[config.mk]
export PLATFORM = asap7
export DESIGN_NAME = serial_add_ctrl
export DESIGN_NICKNAME = d
export VERILOG_FILES = /design/src/rtl/serial_add_ctrl.sv
export SDC_FILE = /design/constraint.sdc
export NUM_CORES = 1
export LEC_CHECK = 0
export BUFFER_PORTS_ARGS = -buffer_cell BUFx2_ASAP7_75t_R
export CAP_MARGIN = 20
export CORE_ASPECT_RATIO = 1.5
export CORE_MARGIN = 3
export CORE_UTILIZATION = 40
export CORNER = WC
export CTS_CLUSTER_DIAMETER = 10
export DETAILED_ROUTE_END_ITERATION = 8
export PLACE_DENSITY = 0.68
export SLEW_MARGIN = 25
export SYNTH_ARGS = -nofsm -noshare
export SYNTH_HDL_FRONTEND = slang
export SYNTH_HIERARCHICAL = 1
export SYNTH_MINIMUM_KEEP_SIZE = 0
export SYNTH_SLANG_ARGS = --single-unit
[constraint.sdc]
# times in ps, capacitances in fF
create_clock -name clk_i -period 850 [get_ports clk_i]
set_input_delay 170 -clock clk_i [delete_from_list [all_inputs] [get_ports clk_i]]
set_output_delay 170 -clock clk_i [all_outputs]
set_load 1 [all_outputs]
[src/rtl/serial_add_ctrl.sv]
// serial_add_ctrl: bit-serial adder sequencer.
//   Accepts a WIDTH-bit operand pair over a valid/ready handshake. Feeds the pair
//   LSB-first through a single full adder, one bit per clock, and returns the
//   WIDTH-bit sum and carry-out over a valid/ready result port.
//   Optional macro SERIAL_ADD_OVF_EN adds the ovf_o port (two's-complement overflow).
// Ports:
//   clk_i        rising-edge clock
//   rst_i        asynchronous reset, active-high
//   in_valid_i   operand set valid
//   in_ready_o   block can accept operands (IDLE)
//   op_a_i       addend A
//   op_b_i       addend B
//   op_cin_i     carry-in to bit 0
//   out_valid_o  result valid (DONE)
//   out_ready_i  consumer accepts result
//   sum_o        registered sum
//   cout_o       registered carry-out of the MSB
//   busy_o       high in RUN or DONE
//   ovf_o        signed overflow (SERIAL_ADD_OVF_EN only)

module full_adder (
   input  logic a_i,
   input  logic b_i,
   input  logic cin_i,
   output logic s_o,
   output logic co_o
);
   assign s_o  = a_i ^ b_i ^ cin_i;
   assign co_o = (a_i & b_i) | (cin_i & (a_i ^ b_i));
endmodule

module serial_add_ctrl #(
   parameter int unsigned WIDTH = 8
) (
   input  logic             clk_i,
   input  logic             rst_i,
   input  logic             in_valid_i,
   output logic             in_ready_o,
   input  logic [WIDTH-1:0] op_a_i,
   input  logic [WIDTH-1:0] op_b_i,
   input  logic             op_cin_i,
   output logic             out_valid_o,
   input  logic             out_ready_i,
   output logic [WIDTH-1:0] sum_o,
   output logic             cout_o,
   output logic             busy_o
`ifdef SERIAL_ADD_OVF_EN
   ,
   output logic             ovf_o
`endif
);

   // One extra bit so the counter can reach WIDTH without wrapping.
   localparam int unsigned CntW = $clog2(WIDTH) + 1;
   localparam logic [CntW-1:0] CntLast = CntW'(WIDTH - 1);

   typedef enum logic [1:0] {StIdle, StRun, StDone} state_e;

   state_e            state_q, state_d;
   logic [WIDTH-1:0]  sh_a_q, sh_a_d;
   logic [WIDTH-1:0]  sh_b_q, sh_b_d;
   logic              carry_q, carry_d;
   logic [CntW-1:0]   cnt_q, cnt_d;
   logic [WIDTH-1:0]  sum_q, sum_d;
   logic              cout_q, cout_d;
`ifdef SERIAL_ADD_OVF_EN
   logic              ovf_q, ovf_d;
`endif

   logic              fa_s, fa_co;
   logic [WIDTH-1:0]  sum_shift;

   full_adder u_fa (
      .a_i  (sh_a_q[0]),
      .b_i  (sh_b_q[0]),
      .cin_i(carry_q),
      .s_o  (fa_s),
      .co_o (fa_co)
   );

   // New sum bit enters at the MSB; after WIDTH shifts bit 0 lands at sum[0].
   if (WIDTH == 1) begin : g_sum_w1
      assign sum_shift = fa_s;
   end else begin : g_sum_wn
      assign sum_shift = {fa_s, sum_q[WIDTH-1:1]};
   end

   always_ff @(posedge clk_i or posedge rst_i) begin
      if (rst_i) begin
         state_q <= StIdle;
         sh_a_q  <= '0;
         sh_b_q  <= '0;
         carry_q <= 1'b0;
         cnt_q   <= '0;
         sum_q   <= '0;
         cout_q  <= 1'b0;
`ifdef SERIAL_ADD_OVF_EN
         ovf_q   <= 1'b0;
`endif
      end else begin
         state_q <= state_d;
         sh_a_q  <= sh_a_d;
         sh_b_q  <= sh_b_d;
         carry_q <= carry_d;
         cnt_q   <= cnt_d;
         sum_q   <= sum_d;
         cout_q  <= cout_d;
`ifdef SERIAL_ADD_OVF_EN
         ovf_q   <= ovf_d;
`endif
      end
   end

   always_comb begin
      state_d = state_q;
      sh_a_d  = sh_a_q;
      sh_b_d  = sh_b_q;
      carry_d = carry_q;
      cnt_d   = cnt_q;
      sum_d   = sum_q;
      cout_d  = cout_q;
`ifdef SERIAL_ADD_OVF_EN
      ovf_d   = ovf_q;
`endif
      case (state_q)
         StIdle: begin
            if (in_valid_i) begin
               sh_a_d  = op_a_i;
               sh_b_d  = op_b_i;
               carry_d = op_cin_i;
               cnt_d   = '0;
`ifdef SERIAL_ADD_OVF_EN
               ovf_d   = 1'b0;
`endif
               state_d = StRun;
            end
         end
         StRun: begin
            sum_d   = sum_shift;
            sh_a_d  = sh_a_q >> 1;
            sh_b_d  = sh_b_q >> 1;
            carry_d = fa_co;
            cnt_d   = cnt_q + 1'b1;
            if (cnt_q == CntLast) begin
               cout_d  = fa_co;
`ifdef SERIAL_ADD_OVF_EN
               // carry_q is the carry into the MSB on the last bit.
               ovf_d   = carry_q ^ fa_co;
`endif
               state_d = StDone;
            end
         end
         StDone: begin
            if (out_ready_i) begin
               state_d = StIdle;
            end
         end
         default: state_d = StIdle;
      endcase
   end

   assign in_ready_o  = (state_q == StIdle);
   assign out_valid_o = (state_q == StDone);
   assign busy_o      = (state_q == StRun) || (state_q == StDone);
   assign sum_o       = sum_q;
   assign cout_o      = cout_q;
`ifdef SERIAL_ADD_OVF_EN
   assign ovf_o       = ovf_q;
`endif

endmodule

[asap7_excerpts/config.mk]
# Excerpt of asap7/config.mk
# A value set with ?= is a default, which the design's own settings replace.
export DONT_USE_CELLS          = *x1p*_ASAP7* *xp*_ASAP7*
export DONT_USE_CELLS          += SDF* ICG*
export PLACE_DENSITY ?= 0.60
export MIN_ROUTING_LAYER       ?= M2
export MIN_CLK_ROUTING_LAYER   ?= M4
export MAX_ROUTING_LAYER       ?= M7
[asap7_excerpts/tech.lef]
# Excerpt of asap7/lef/asap7_tech_1x_201209.lef
LAYER M2
  TYPE ROUTING ;
  DIRECTION HORIZONTAL ;
  WIDTH 0.018 ;
  PITCH 0.045 0.036 ;
END M2
LAYER M3
  TYPE ROUTING ;
  DIRECTION VERTICAL ;
  PITCH 0.036 ;
  WIDTH 0.018 ;
END M3
LAYER M4
  TYPE ROUTING ;
  DIRECTION HORIZONTAL ;
  PITCH 0.048 ;
  WIDTH 0.024 ;
END M4
LAYER M5
  TYPE ROUTING ;
  DIRECTION VERTICAL ;
  PITCH 0.048 ;
  WIDTH 0.024 ;
END M5
LAYER M6
  TYPE ROUTING ;
  DIRECTION HORIZONTAL ;
  PITCH 0.064 ;
  WIDTH 0.032 ;
END M6
LAYER M7
  TYPE ROUTING ;
  DIRECTION VERTICAL ;
  PITCH 0.064 ;
  WIDTH 0.032 ;
  TYPE ROUTING ;
  DIRECTION VERTICAL ;
END M7
# Excerpt of asap7/lef/asap7sc7p5t_28_R_1x_220121a.lef
SITE asap7sc7p5t
  CLASS CORE ;
  SIZE 0.054 BY 0.270 ;
END asap7sc7p5t
[asap7_excerpts/setRC.tcl]
# Excerpt of asap7/setRC.tcl
# Resistance in kohm and capacitance in fF, per um of wire. Final timing uses extracted values instead.
set_layer_rc -layer M2 -resistance 4.62311E-02 -capacitance 1.84542E-01
set_layer_rc -layer M3 -resistance 3.63251E-02 -capacitance 1.53955E-01
set_layer_rc -layer M4 -resistance 2.03083E-02 -capacitance 1.89434E-01
set_layer_rc -layer M5 -resistance 1.93005E-02 -capacitance 1.71593E-01
set_layer_rc -layer M6 -resistance 1.18619E-02 -capacitance 1.76146E-01
set_layer_rc -layer M7 -resistance 1.25311E-02 -capacitance 1.47030E-01
set_wire_rc -signal -resistance 3.23151E-02 -capacitance 1.73323E-01
set_wire_rc -clock -resistance 5.13971E-02 -capacitance 1.44549E-01
[asap7_excerpts/cells.lib]
/* Excerpt of the cell library that the flow read, with its values unchanged. Cells: for some kinds
   of gate, the type with the most total area after synthesis of the first run. It also covers part
   of the worst setup path after synthesis of the first run. Delay tables are given for some arcs of
   that path. Units and nominal conditions, the same in each file, are given once. Other cells,
   attributes and tables are omitted. */
/* asap7/lib/NLDM/asap7sc7p5t_AO_RVT_SS_nldm_211120.lib.gz */
library (asap7sc7p5t_AO_RVT_SS_nldm_211120) {
  delay_model : table_lookup;
  capacitive_load_unit (1,ff);
  leakage_power_unit : "1pW";
  time_unit : "1ps";
  voltage_unit : "1V";
  nom_temperature : 100;
  nom_voltage : 0.63;
  operating_conditions (PVT_0P63V_100C) {
    process : 1;
    temperature : 100;
    voltage : 0.63;
  }
  cell (AOI21x1_ASAP7_75t_R) {
    area : 0.11664;
    leakage_power () {
      value : 1808.77;
    }
    pin (Y) {
      direction : output;
      function : "(!A1 * !B) + (!A2 * !B)";
    }
    pin (A1) {
      direction : input;
      capacitance : 1.02945;
    }
    pin (A2) {
      direction : input;
      capacitance : 0.885352;
    }
    pin (B) {
      direction : input;
      capacitance : 1.06635;
    }
  }
}
/* asap7/lib/NLDM/asap7sc7p5t_INVBUF_RVT_SS_nldm_220122.lib.gz */
library (asap7sc7p5t_INVBUF_RVT_SS_nldm_211120) {
  lu_table_template (delay_template_7x7_x1) {
    variable_1 : input_net_transition;
    variable_2 : total_output_net_capacitance;
  }
  cell (BUFx2_ASAP7_75t_R) {
    area : 0.0729;
    pin (Y) {
      direction : output;
      function : "A";
      timing () {
        related_pin : "A";
        timing_sense : positive_unate;
        timing_type : combinational;
        cell_rise (delay_template_7x7_x1) {
          index_1 ("5, 10, 20, 40, 80, 160, 320");
          index_2 ("1.44, 2.88, 5.76, 11.52, 23.04, 46.08, 92.16");
          values ( \
            "24.4071, 29.7048, 39.3654, 58.0474, 95.0163, 168.819, 316.285", \
            "26.3042, 31.6256, 41.1868, 59.9505, 96.839, 170.67, 318.201", \
            "29.897, 35.1704, 44.8399, 63.53, 100.531, 174.337, 321.807", \
            "36.702, 41.9959, 51.6744, 70.2806, 107.291, 181.112, 328.579", \
            "46.8935, 52.3365, 62.1418, 80.8792, 117.768, 191.583, 339.081", \
            "60.9308, 66.7068, 76.5867, 95.437, 132.318, 205.994, 353.48", \
            "79.8397, 86.3696, 96.8407, 115.442, 152.355, 226.391, 373.977" \
          );
        }
      }
    }
    pin (A) {
      direction : input;
      capacitance : 0.5065;
    }
  }
}
/* asap7/lib/NLDM/asap7sc7p5t_OA_RVT_SS_nldm_211120.lib.gz */
library (asap7sc7p5t_OA_RVT_SS_nldm_211120) {
  cell (OA211x2_ASAP7_75t_R) {
    area : 0.11664;
    leakage_power () {
      value : 2244.72;
    }
    pin (Y) {
      direction : output;
      function : "(A1 * B * C) + (A2 * B * C)";
    }
    pin (A1) {
      direction : input;
      capacitance : 0.452518;
    }
    pin (A2) {
      direction : input;
      capacitance : 0.481403;
    }
    pin (B) {
      direction : input;
      capacitance : 0.364942;
    }
    pin (C) {
      direction : input;
      capacitance : 0.375156;
    }
  }
}
/* asap7/lib/NLDM/asap7sc7p5t_SEQ_RVT_SS_nldm_220123.lib */
library (asap7sc7p5t_SEQ_RVT_SS_nldm_220123) {
  cell (DFFASRHQNx1_ASAP7_75t_R) {
    area : 0.37908;
    leakage_power () {
      value : 4004.39;
    }
    pin (QN) {
      direction : output;
      function : "IQN";
    }
    pin (CLK) {
      direction : input;
      capacitance : 0.433982;
    }
    pin (D) {
      direction : input;
      capacitance : 0.527811;
    }
    pin (RESETN) {
      direction : input;
      capacitance : 0.704025;
    }
    pin (SETN) {
      direction : input;
      capacitance : 1.02641;
    }
    ff (IQN,IQNN) {
      clear : "!SETN";
      clocked_on : "CLK";
      next_state : "!D";
      preset : "!RESETN";
    }
  }
}
/* asap7/lib/NLDM/asap7sc7p5t_SIMPLE_RVT_SS_nldm_211120.lib.gz */
library (asap7sc7p5t_SIMPLE_RVT_SS_nldm_211120) {
  lu_table_template (delay_template_7x7_x1) {
    variable_1 : input_net_transition;
    variable_2 : total_output_net_capacitance;
  }
  cell (NAND2x1_ASAP7_75t_R) {
    area : 0.08748;
    pin (Y) {
      direction : output;
      function : "(!A) + (!B)";
      timing () {
        related_pin : "B";
        timing_sense : negative_unate;
        timing_type : combinational;
        cell_fall (delay_template_7x7_x1) {
          index_1 ("5, 10, 20, 40, 80, 160, 320");
          index_2 ("0.72, 1.44, 2.88, 5.76, 11.52, 23.04, 46.08");
          values ( \
            "9.04854, 12.295, 18.7377, 31.3295, 56.5121, 106.926, 207.685", \
            "10.6959, 13.9157, 20.2713, 32.9274, 58.1465, 108.504, 209.284", \
            "13.6523, 17.3212, 23.6727, 36.3268, 61.5266, 111.892, 212.49", \
            "17.6222, 22.6604, 30.5918, 43.5317, 68.4885, 118.522, 219.377", \
            "22.5577, 29.4689, 40.4363, 56.6554, 82.4762, 132.469, 232.882", \
            "28.3729, 38.0318, 53.0942, 75.6394, 108.877, 159.779, 261.03", \
            "34.65, 47.8183, 68.7592, 99.8869, 144.873, 213.552, 318.866" \
          );
        }
      }
    }
    pin (A) {
      direction : input;
      capacitance : 0.924899;
    }
    pin (B) {
      direction : input;
      capacitance : 0.924444;
    }
  }
  cell (OR3x1_ASAP7_75t_R) {
    area : 0.08748;
    leakage_power () {
      value : 1201.74;
    }
    pin (Y) {
      direction : output;
      function : "(A) + (B) + (C)";
    }
    pin (A) {
      direction : input;
      capacitance : 0.549179;
    }
    pin (B) {
      direction : input;
      capacitance : 0.510903;
    }
    pin (C) {
      direction : input;
      capacitance : 0.511424;
    }
  }
}
; ---- Word level (Yosys, flattened, before mapping)
; Cells that the tools add are included.
[totals]
register_bits = 32
output_inout_bits = 12
wordCells = 37
[op_classes]
addsub = 1
n_eq_ne = 6
muxes = 12
bitwise = 5
n_reduce_logical = 6
[ops]
columns = op, n
row1 = case mux 8 bit (2 select lines), 2
row2 = two-way mux 8 bit, 2
row3 = case mux 4 bit (2 select lines), 1
row4 = two-way mux 2 bit, 3
row5 = case mux 2 bit (3 select lines), 1
row6 = "adder 4 x 1 -> 4 bit, second input constant", 1
row7 = "equality test 4 x 3 -> 1 bit, second input constant", 1
row8 = two-way mux 4 bit, 1
row9 = "!= test 2 bit, second input constant", 2
row10 = AND reduction 2 bit, 2
row11 = AND reduction 3 bit, 1
row12 = AND 1 bit, 2
row13 = "equality test 2 x 1 -> 1 bit, second input constant", 1
row14 = "equality test 2 bit, second input constant", 1
row15 = logical NOT 2 bit, 1
row16 = "!= test 2 x 1 -> 1 bit, second input constant", 1
row17 = case mux 1 bit (2 select lines), 1
row18 = nonzero test 2 bit, 1
row19 = XOR 1 bit, 2
row20 = logical OR 1 bit, 1
row21 = two-way mux 1 bit, 1
row22 = bitwise OR 1 bit, 1

; ---- Logic depth before layout (Yosys ltp)
; Gate-level depths: netlist of the first run.
[depth]
ltp_word = 4
depth_mapped = 6
depth_no_buf = 6

; ---- Hierarchy
; Netlist of the first run, hierarchy kept.
[by_module_without_submodules]
columns = mod, n_inst, cells_per_inst, area_per_inst_um2, seq_area_each_um2
row1 = serial_add_ctrl, 1, 171, 24.057, 12.131
row2 = full_adder, 1, 3, 0.350, 0.000

; ---- Worst setup path after synthesis of the first run
; Ideal clock, no wire load.
[synth_path]
path_kind = register to output
start = register state_q[1]
end = output busy_o
t_arrival_ps = 242.3
required_ps = 680.0
slack_ps = 437.7
path_stages_with_launch = 6
n_path_buf = 2
path_cell_list = DFFASRHQNx1 BUFx3 INVx2 BUFx2 NAND2x1 NAND2x1
[synth_between]
elab_chain_len = 2
[synth_lines]
columns = element, line
row1 = start: declaration, 59  ; state_e state_q, state_d;
row2 = start signal: assignment, 90  ; state_q <= StIdle;
row3 = start signal: assignment, 101  ; state_q <= state_d;
row4 = equality test 2 x 1 -> 1 bit or equality test 2 bit (tied branches), 164  ; assign busy_o = (state_q == StRun) || (state_q == StDone);
row5 = logical OR 1 bit (*), 164
row6 = end: declaration, 46  ; output logic busy_o
; Mark *: on every way between the ends. The rest lies on a longest branch, timed or not.

; ---- Worst setup path after layout of the first run
; Ends and elaborated chain as after synthesis.

; ---- The excerpt's cells in the synthesized netlist of the first run
[synth_cells_by_type]
columns = cell, n, total_area_um2
row1 = DFFASRHQNx1, 32, 12.131
row2 = OR3x1, 23, 2.012
row3 = OA211x2, 15, 1.750
row4 = AOI21x1, 14, 1.633
row5 = BUFx2, 11, 0.802
row6 = NAND2x1, 6, 0.525
row7 = other types (16), 73, 5.555
row8 = all cells, 174, 24.407

; ---- Worst setup path after synthesis of the first run, arc by arc
; Ideal clock, no wire load.
[synth_launch]
path_kind = register to output
launch_clk_at_ps = 0.0
[synth_arcs]
columns = cell, pins, edges, input_transition_ps, load_cap_fF, cell_delay_ps
row1 = DFFASRHQNx1, CLK->QN, rise->fall, 0.0, 0.59, 76.8
row2 = BUFx3, A->Y, fall->fall, 33.2, 5.21, 42.6
row3 = INVx2, A->Y, fall->rise, 24.9, 3.53, 23.2
row4 = BUFx2, A->Y, rise->rise, 30.4, 5.46, 47.4
row5 = NAND2x1, B->Y, rise->fall, 44.4, 2.38, 28.8
row6 = NAND2x1, B->Y, fall->rise, 33.5, 1.00, 23.6
[synth_path_end]
t_arrival_ps = 242.3
required_ps = 680.0
slack_ps = 437.7

==> flow_summary.yaml, run 1 <==
drt:
  vias: 1682
  viasPerCell: 5.61
  drtIter0Drc: 49
  totalWireLength_um: 486
  firstDrtPassIters: 4
  drc_errors: 0
  antenna_left: 0
  wl_per_cell_um: 1.62
synthesis:
  ys_seq_area_share_pct: 49.7
  synthArstFlopShare_pct: 100
  syn_area_per_cell_um2: 0.140
  yosysWarnings: 33
  netlist.area_leader.share_pct: 49.7
  syn_inst: 174
  synth_cell_types: 22
  synth_common_cells: "DFFASRHQNx1 (32), INVx1 (32), OR3x1 (23)"
  yosysTopAreaCell: "DFFASRHQNx1"
  synth_flop_cell: "DFFASRHQNx1"
  synth_area_leaders: "DFFASRHQNx1 (50%), OR3x1 (8.2%), OA211x2 (7.2%)"
  netlist_area_um2: 24.4
  synth_seq_cells: 32
clock_tree:
  cts_setup_buffers: 0
  clock_path_buffers: 2
  clock-root-buffer: "BUFx2"
  cts_tree: "done"
  insertion_delay_ps: 75
  cts_sinks: 32
  postCtsHoldBufs: 0
  cts_resized: 0
  cts_buffers: 5
  clk_pin_slew_worst_paths_ps: 44
  htreeDepth: 2
sta:
  slew_violations: 0
  finClkSkew_ps: 7.34
  setup_violations: 0
  slew_headroom_pct: 35.0
  rsz0062_at_grt: "false"
  finalHoldViolations: 0
  finalCriticalPeriod_ps: 576
  fin_tns_setup_ps: 0
  worst_pin_slew_ps: 208
  finalCritPeriodShare_pct: 67.8
  timing.hold.ws_ps: 82.2
  fmax_ghz: 1.73
  finalWorstSetupSlack_ps: 274
power:
  peakVddDrop_mv: 1.26
  p_total_mw: 0.196
  power_density_nw_per_um2: 6590
  p_leak_nw: 238
critical_path:
  path_max_fanout: 25
  rr_startpoint: "state_q[1]$_DFFE_PP0P_"
  rrSetupSlack_ps: 439
  cp.required_ps: 680
  end_kind: "output port"
  cp.arrival_ps: 406
  cp-start-kind: "flop"
  reg2reg_to: "cnt_q[3]$_DFFE_PP0P_"
  ff2ff_path_depth: 4
  worst-setup-path-type: "flop to output port"
grt:
  grt_max_degree: 33
  grt_pass1_wl_um: 776
  grt_pass1_vias: 1576
  grt-ovfl-total: 0
  grt_use_total_pct: 3.16
floorplanning:
  fp.dieH_um: 15.6
  pin_count: 33
  core_um2: 58.0
  start_util_pct: 42.1
  die-width_um: 12.4
  die_area_um2: 193
  std_cell_rows: 34
status:
  status: "finished clean"
job:
  max_cap_viol_count: 0
cells_and_area:
  final_util_pct: 51.3
  fill_cells: 335
  num_antenna_cells: 0
  nets: 254
  synthToLayoutAreaGrowth_pct: 21.9
  drive_gt1_share_pct: 34.1
placement:
  port_buffers: 32
  pre_cts_ws_ps: 363
  hpwlAfterDp_um: 365
  gp_congestion: 0.473
worst_hold_path:
  hp-class: "flop to flop"
  hold_end: "sh_a_q[0]$_DFFE_PP0P_"
  whs_path_depth: 1
  worstHoldStart: "sh_a_q[0]$_DFFE_PP0P_"
## worst max-delay path, stage by stage, from the launching register on
cell         delay (ps)
DFFASRHQNx1         137
INVx2                89
NAND2x1              47
NAND2x1              25
BUFx2                33
## cell families after synthesis
family	Yosys count	share of synthesized area, %
AOI/OAI and AO/OA	54	24.5
adders and majority gates	1	0.836
buffers and inverters	51	11.8
DFF	32	49.7
other	1	0.179
and+or+nand+nor	35	13.0
## through the flow
| step | cell area [µm²] | instances |
|---|---|---|
| after floorplan | 25.8 | 205 |
| after global placement | 29.1 | 293 |
| after detailed placement | 29.1 | 293 |
| after CTS | 29.8 | 300 |
| after global routing | 29.8 | 300 |
| final | 29.8 | 300 |
## state kept, by name, summed over array words and instances (netlist names)
signal / cells
sh_b_q: 8
carry_q: 1
cout_o: 1
sh_a_q: 8
cnt_q: 4
state_q: 2
sum_o: 8
## routing by layer
metal,part of all wire [%],track usage [%],vias to the layer above,wire length [µm]
M7,0,0,-,0
M6,0,0,0,0
M5,6.6,1.75,0,32
M4,13,2.19,26,62
M3,46,5.62,84,225
M2,34,6.12,920,165
M1,-,-,652,-
## area by class of cell
type / instances / area [µm²] / area share [%]
tie cells: 32 / 1.40 / 4.70
flip-flops and latches: 32 / 12.1 / 40.8
well taps: 68 / 1.98 / 6.66
inverters: 37 / 1.76 / 5.93
clock buffers: 7 / 0.642 / 2.16
multi-input cells: 90 / 9.36 / 31.5
repair buffers: 34 / 2.48 / 8.33
## worst max path at each step
stage	end	from	slack [ps]
after CTS	busy_o	state_q[1]$_DFFE_PP0P_	270
final	busy_o	state_q[1]$_DFFE_PP0P_	274
after global routing	busy_o	state_q[1]$_DFFE_PP0P_	248
after detailed placement	busy_o	state_q[1]$_DFFE_PP0P_	363
after floorplan	busy_o	state_q[1]$_DFFE_PP0P_	438
after global placement	busy_o	state_q[1]$_DFFE_PP0P_	367
## power breakdown
| part | leakage (nW) | switching, mW | internal, mW |
|---|---|---|---|
| Clock | 9.90 | 0.0112 | 0.00943 |
| Combinational | 150 | 0.0491 | 0.0544 |
| Sequential | 78.8 | 0.0119 | 0.0599 |
## cells in the final DEF (no fill, tap or decap), drive strengths merged
cell / Yosys / final
AND2: 2 / 2
AND3: 1 / 1
AO21: 4 / 4
AO32: 2 / 2
AOI21: 14 / 14
BUF: 14 / 41
DFFASRHQN: 32 / 32
FA: 1 / 1
INV: 37 / 37
NAND2: 6 / 6
NAND3: 1 / 1
OA21: 14 / 14
OA211: 15 / 15
OAI21: 5 / 5
OR3: 23 / 23
OR4: 2 / 2
TIEHI: 1 / 32
No activity file was read; power rests on OpenSTA's default activity.
==> run 2: changes to the inputs <==
Settings changed: PLACE_DENSITY 0.68 to 0.7.
Clock period 850 ps to 500 ps, I/O delays scaled along.
==> run 2 against run 1 <==
  * Setup slack got worse by 240 ps
  * Via count rose by 1.0%
  * Largest cell class unchanged
  * Critical path type unchanged
  * Critical path depth did not move
==> flow_summary.yaml, run 2 (synthesis gave the netlist of run 1 again) <==
cells_and_area:
  final_common_cell: "BUFx2"
  fin_cells: 302
  layout_common_cells: "BUFx2 (41), DFFASRHQNx1 (32), TIEHIx1 (32)"
  nets: 256
  num_antenna_cells: 0
  fill_cells: 340
  drive_gt1_share_pct: 34.6
  synthToLayoutAreaGrowth_pct: 22.9
critical_path:
  cp-start-kind: "flop"
  cp.arrival_ps: 371
  end_kind: "output port"
  cp_num_buf_inv: 2
  path_max_fanout: 18
  cp.required_ps: 400
  critPathMostFrequentCell: "NAND2x1"
  critPathTopFamily: "flip-flops"
  cp_slowest_cell: "DFFASRHQNx1"
  worst-setup-path-type: "flop to output port"
  slowest_delay_ps: 140
  crit_chain: "INVx3, NAND2x1, NAND2x1, BUFx2"
  rr_startpoint: "cnt_q[0]$_DFFE_PP0P_"
  crit_path_start: "state_q[1]$_DFFE_PP0P_"
floorplanning:
  die_area_um2: 193
  core_um2: 58.0
  pin_count: 33
  fp.dieH_um: 15.6
  std_cell_rows: 34
  start_util_pct: 42.1
  die-width_um: 12.4
grt:
  grt-ovfl-total: 0
  grt_max_degree: 33
  grt_pass1_vias: 1633
  grt_use_total_pct: 3.26
  grt_pass1_wl_um: 802
drt:
  firstDrtPassIters: 4
  wl_per_cell_um: 1.71
  vias: 1699
  drtIter0Drc: 37
  antenna_left: 0
  wl_m3_um: 257
  viasPerCell: 5.63
  totalWireLength_um: 516
  drc_errors: 0
  wl_m4_um: 57
  wirelength_m2_um: 161
clock_tree:
  clock_path_buffers: 2
  insertion_delay_ps: 75
  htreeDepth: 2
  cts_setup_buffers: 0
  clk_pin_slew_worst_paths_ps: 43
  cts_buffers: 5
  cts_sinks: 32
  clock-root-buffer: "BUFx2"
  cts_tree: "done"
  postCtsHoldBufs: 0
worst_hold_path:
  worstHoldStart: "out_ready_i"
  hp-class: "input pin to flop"
power:
  p_leak_nw: 244
  power_density_nw_per_um2: 11300
  peakVddDrop_mv: 2.26
sta:
  finalCritPeriodShare_pct: 94.2
  rsz0062_at_grt: "false"
  finalCriticalPeriod_ps: 471
  slew_headroom_pct: 34.5
  setup_violations: 0
  fin_tns_setup_ps: 0
  finClkSkew_ps: 7.37
  finalHoldViolations: 0
  worst_pin_slew_ps: 210
  fmax_ghz: 2.12
  slew_violations: 0
placement:
  post-place-cells: 295
  hpwlAfterDp_um: 388
  gp_congestion: 0.473
  port_buffers: 32
status:
  status: "finished clean"
job:
  max_cap_viol_count: 0
run 2: changes by cell type in the layout (fill, tap and decap cells not counted), sizes merged:
cell / before / now
BUF: 41 / 43
run 2: final cells by class:
cell class	instances	area, µm²	share of cell area (%)
Clock buffer	7	0.714	2.38
Inverter	37	1.78	5.93
Multi-Input combinational cell	90	9.36	31.2
Sequential cell	32	12.1	40.4
Tap cell	68	1.98	6.61
Tie cell	32	1.40	4.67
Timing Repair Buffer	36	2.62	8.75
run 2: report_power, final:
part	switching, mW	leakage (nW)	internal [mW]
Sequential	0.0209	78.8	0.102
Clock	0.0189	11.3	0.0185
Combinational	0.0853	154	0.0934
Total	0.125	244	0.214
run 2: final timing paths:
| path | endpoint | cells past startpoint | slack (ps) |
|---|---|---|---|
| max in group asynchronous | sh_a_q[4]$_DFFE_PP0P_ | 2 | 377 |
| worst min register to register | sh_a_q[5]$_DFFE_PP0P_ | 1 | 82 |
| worst max-delay path | busy_o | 4 | 29 |
| worst min-delay path | state_q[1]$_DFFE_PP0P_ | 2 | 30 |
| worst max register to register | cnt_q[3]$_DFFE_PP0P_ | 4 | 100 |
| min in group asynchronous | sum_o[0]$_DFFE_PP0P_ | 2 | 70 |
run 2: what timing repair did:
| action | CTS | global route |
|---|---|---|
| setup endpoints to repair | 0 | 2 |
| hold endpoints to repair | 0 | 0 |
| gates resized for setup | 0 | 1 |
run 2: worst reg2reg max path, stage by stage, from the launching register on:
cell         delay [ps]
DFFASRHQNx1         138
OR3x1                72
OR4x1                83
OA211x2              70
INVx3                11
run 2: per-stage QoR:
stage	power, mW	setup slack (ps)	utilization, %	area [µm²]	hold WS, ps
finish	0.339	29.2	51.7	30.0	30.0
global route	0.353	8.08	51.7	30.0	24.6
CTS	0.341	9.72	51.7	30.0	27.6
detailed placement	0.304	102	50.5	29.3	83.7
global placement	0.302	107	50.5	29.3	82.2
floorplan	0.281	135	-	25.8	79.2
run 2: routing by layer:
layer  share of wire, %  global-route usage [%]  vias to the layer above
M5                  7.6                    1.83                        0
M1                    -                       -                      656
M3                   50                    6.37                       73
M4                   11                    2.07                       30
M2                   31                    5.75                      940
M7                    0                       0                        -
M6                    0                       0                        0
==> run 3: changes to the inputs <==
Settings changed: CELL_PAD_IN_SITES_DETAIL_PLACEMENT set to 0, CELL_PAD_IN_SITES_GLOBAL_PLACEMENT set to 1, PLACE_DENSITY 0.7 to 0.83, RECOVER_POWER set to 50.
==> run 3 against run 2 <==
  * The run now ends with slew limit unresolved
  * Utilization fell by 0.050 points
  * Total power fell by 0.27%
  * Setup slack got worse by 2.1 ps
  * Critical path type unchanged
==> flow_summary.yaml, run 3 (synthesis gave the netlist of run 1 again) <==
status:
  violations: "slew limit"
  status: "finished with violations"
sta:
  timing.hold.ws_ps: 29.3
  setup_violations: 0
  rsz0062_at_grt: "false"
  worst_pin_slew_ps: 422
  finalHoldViolations: 0
  finClkSkew_ps: 6.97
  finalCriticalPeriod_ps: 473
  slew_violations: 33
  finalWorstSetupSlack_ps: 27.1
  slew_headroom_pct: -31.7
  fin_tns_setup_ps: 0
  finalCritPeriodShare_pct: 94.6
  fmax_ghz: 2.11
cells_and_area:
  fill_cells: 344
  register_area_um2: 12.1
  nets: 256
  final_common_cell: "BUFx2"
  num_antenna_cells: 0
  multiInputGateArea_um2: 9.36
  final_util_pct: 51.7
  drive_gt1_share_pct: 33.8
  synthToLayoutAreaGrowth_pct: 22.8
  layout_common_cells: "BUFx2 (40), INVx1 (33), DFFASRHQNx1 (32), TIEHIx1 (32), OR3x1 (23)"
critical_path:
  cp_num_buf_inv: 2
  cp.required_ps: 400
  critPathMostFrequentCell: "NAND2x1"
  crit_chain: "INVx3, NAND2x1, NAND2x1, BUFx2"
  end_kind: "output port"
  cp.arrival_ps: 373
  path_max_fanout: 18
  cp-start-kind: "flop"
  critPathTopFamily: "flip-flops"
  worst-setup-path-type: "flop to output port"
  cp_slowest_cell: "DFFASRHQNx1"
  slowest_delay_ps: 141
floorplanning:
  die_area_um2: 193
  pin_count: 33
  die-width_um: 12.4
  start_util_pct: 42.1
  fp.dieH_um: 15.6
  std_cell_rows: 34
  core_um2: 58.0
clock_tree:
  cts_tree: "done"
  clock-root-buffer: "BUFx2"
  cts_sinks: 32
  cts_buffers: 5
  clock_path_buffers: 2
  clk_pin_slew_worst_paths_ps: 46
  cts_setup_buffers: 0
  insertion_delay_ps: 74
  htreeDepth: 2
drt:
  drtIter0Drc: 29
  firstDrtPassIters: 2
  viasPerCell: 5.69
  totalWireLength_um: 506
  wl_per_cell_um: 1.68
  antenna_left: 0
  drc_errors: 0
  vias: 1718
placement:
  pre_cts_ws_ps: 101
  hpwlAfterDp_um: 379
  port_buffers: 32
  gp_congestion: 0.472
grt:
  grt_use_total_pct: 3.26
  grt_pass1_wl_um: 819
  grt_max_degree: 33
  grt_pass1_vias: 1646
  grt-ovfl-total: 0
power:
  power_density_nw_per_um2: 11300
  peakVddDrop_mv: 2.38
  p_leak_nw: 243
worst_hold_path:
  hp-class: "input pin to flop"
job:
  max_cap_viol_count: 0
## run 3: changes by cell type in the layout (fill, tap and decap cells not counted)
cell   previous run  this run
INVx3             5         4
INVx1            31        33
BUFx2            41        40
BUFx3             0         1
INVx2             1         0
## run 3: repair_timing
action / in CTS / in global routing
resized for setup: 0 / 1
hold buffers: 0 / 0
endpoints found under the setup margin: 0 / 2
## run 3: path summary, 6_finish.rpt
check,from,endpoint,slack [ps],depth (start not counted)
hold reg to reg,sh_a_q[0]$_DFFE_PP0P_,sh_a_q[0]$_DFFE_PP0P_,82,1
hold / removal,out_ready_i,state_q[1]$_DFFE_PP0P_,29,2
max in group asynchronous,rst_i,sh_b_q[6]$_DFFE_PP0P_,288,2
setup reg to reg,cnt_q[0]$_DFFE_PP0P_,cnt_q[3]$_DFFE_PP0P_,103,4
min in group asynchronous,rst_i,sum_o[0]$_DFFE_PP0P_,136,2
setup / recovery,state_q[1]$_DFFE_PP0P_,busy_o,27,4
## run 3: power breakdown
group / switching, mW / internal [mW]
clock network: 0.0192 / 0.0185
logic: 0.0843 / 0.0934
registers: 0.0205 / 0.102
## run 3: metal layers
layer / vias up / wire length [µm] / track usage, %
M7: - / 0 / 0
M6: 0 / 0 / 0
M4: 24 / 59 / 2.15
M3: 82 / 237 / 6.09
M2: 956 / 180 / 6.52
M1: 656 / - / -
M5: 0 / 28 / 1.25
## run 3: cell type report
type | count | area share (%)
clock buffers | 7 | 2.38
inverters | 37 | 5.79
multi-input cells | 90 | 31.2
flip-flops and latches | 32 | 40.5
well taps | 68 | 6.62
tie cells | 32 | 4.67
repair buffers | 36 | 8.81
## run 3: per-stage QoR
stage | power, mW | cells | cell area (µm²)
detailed placement | 0.304 | 295 | 29.3
floorplan | 0.281 | 205 | 25.8
global placement | 0.302 | 295 | 29.3
global route | 0.353 | 302 | 30.0
finish | 0.338 | 302 | 30.0
CTS | 0.341 | 302 | 30.0
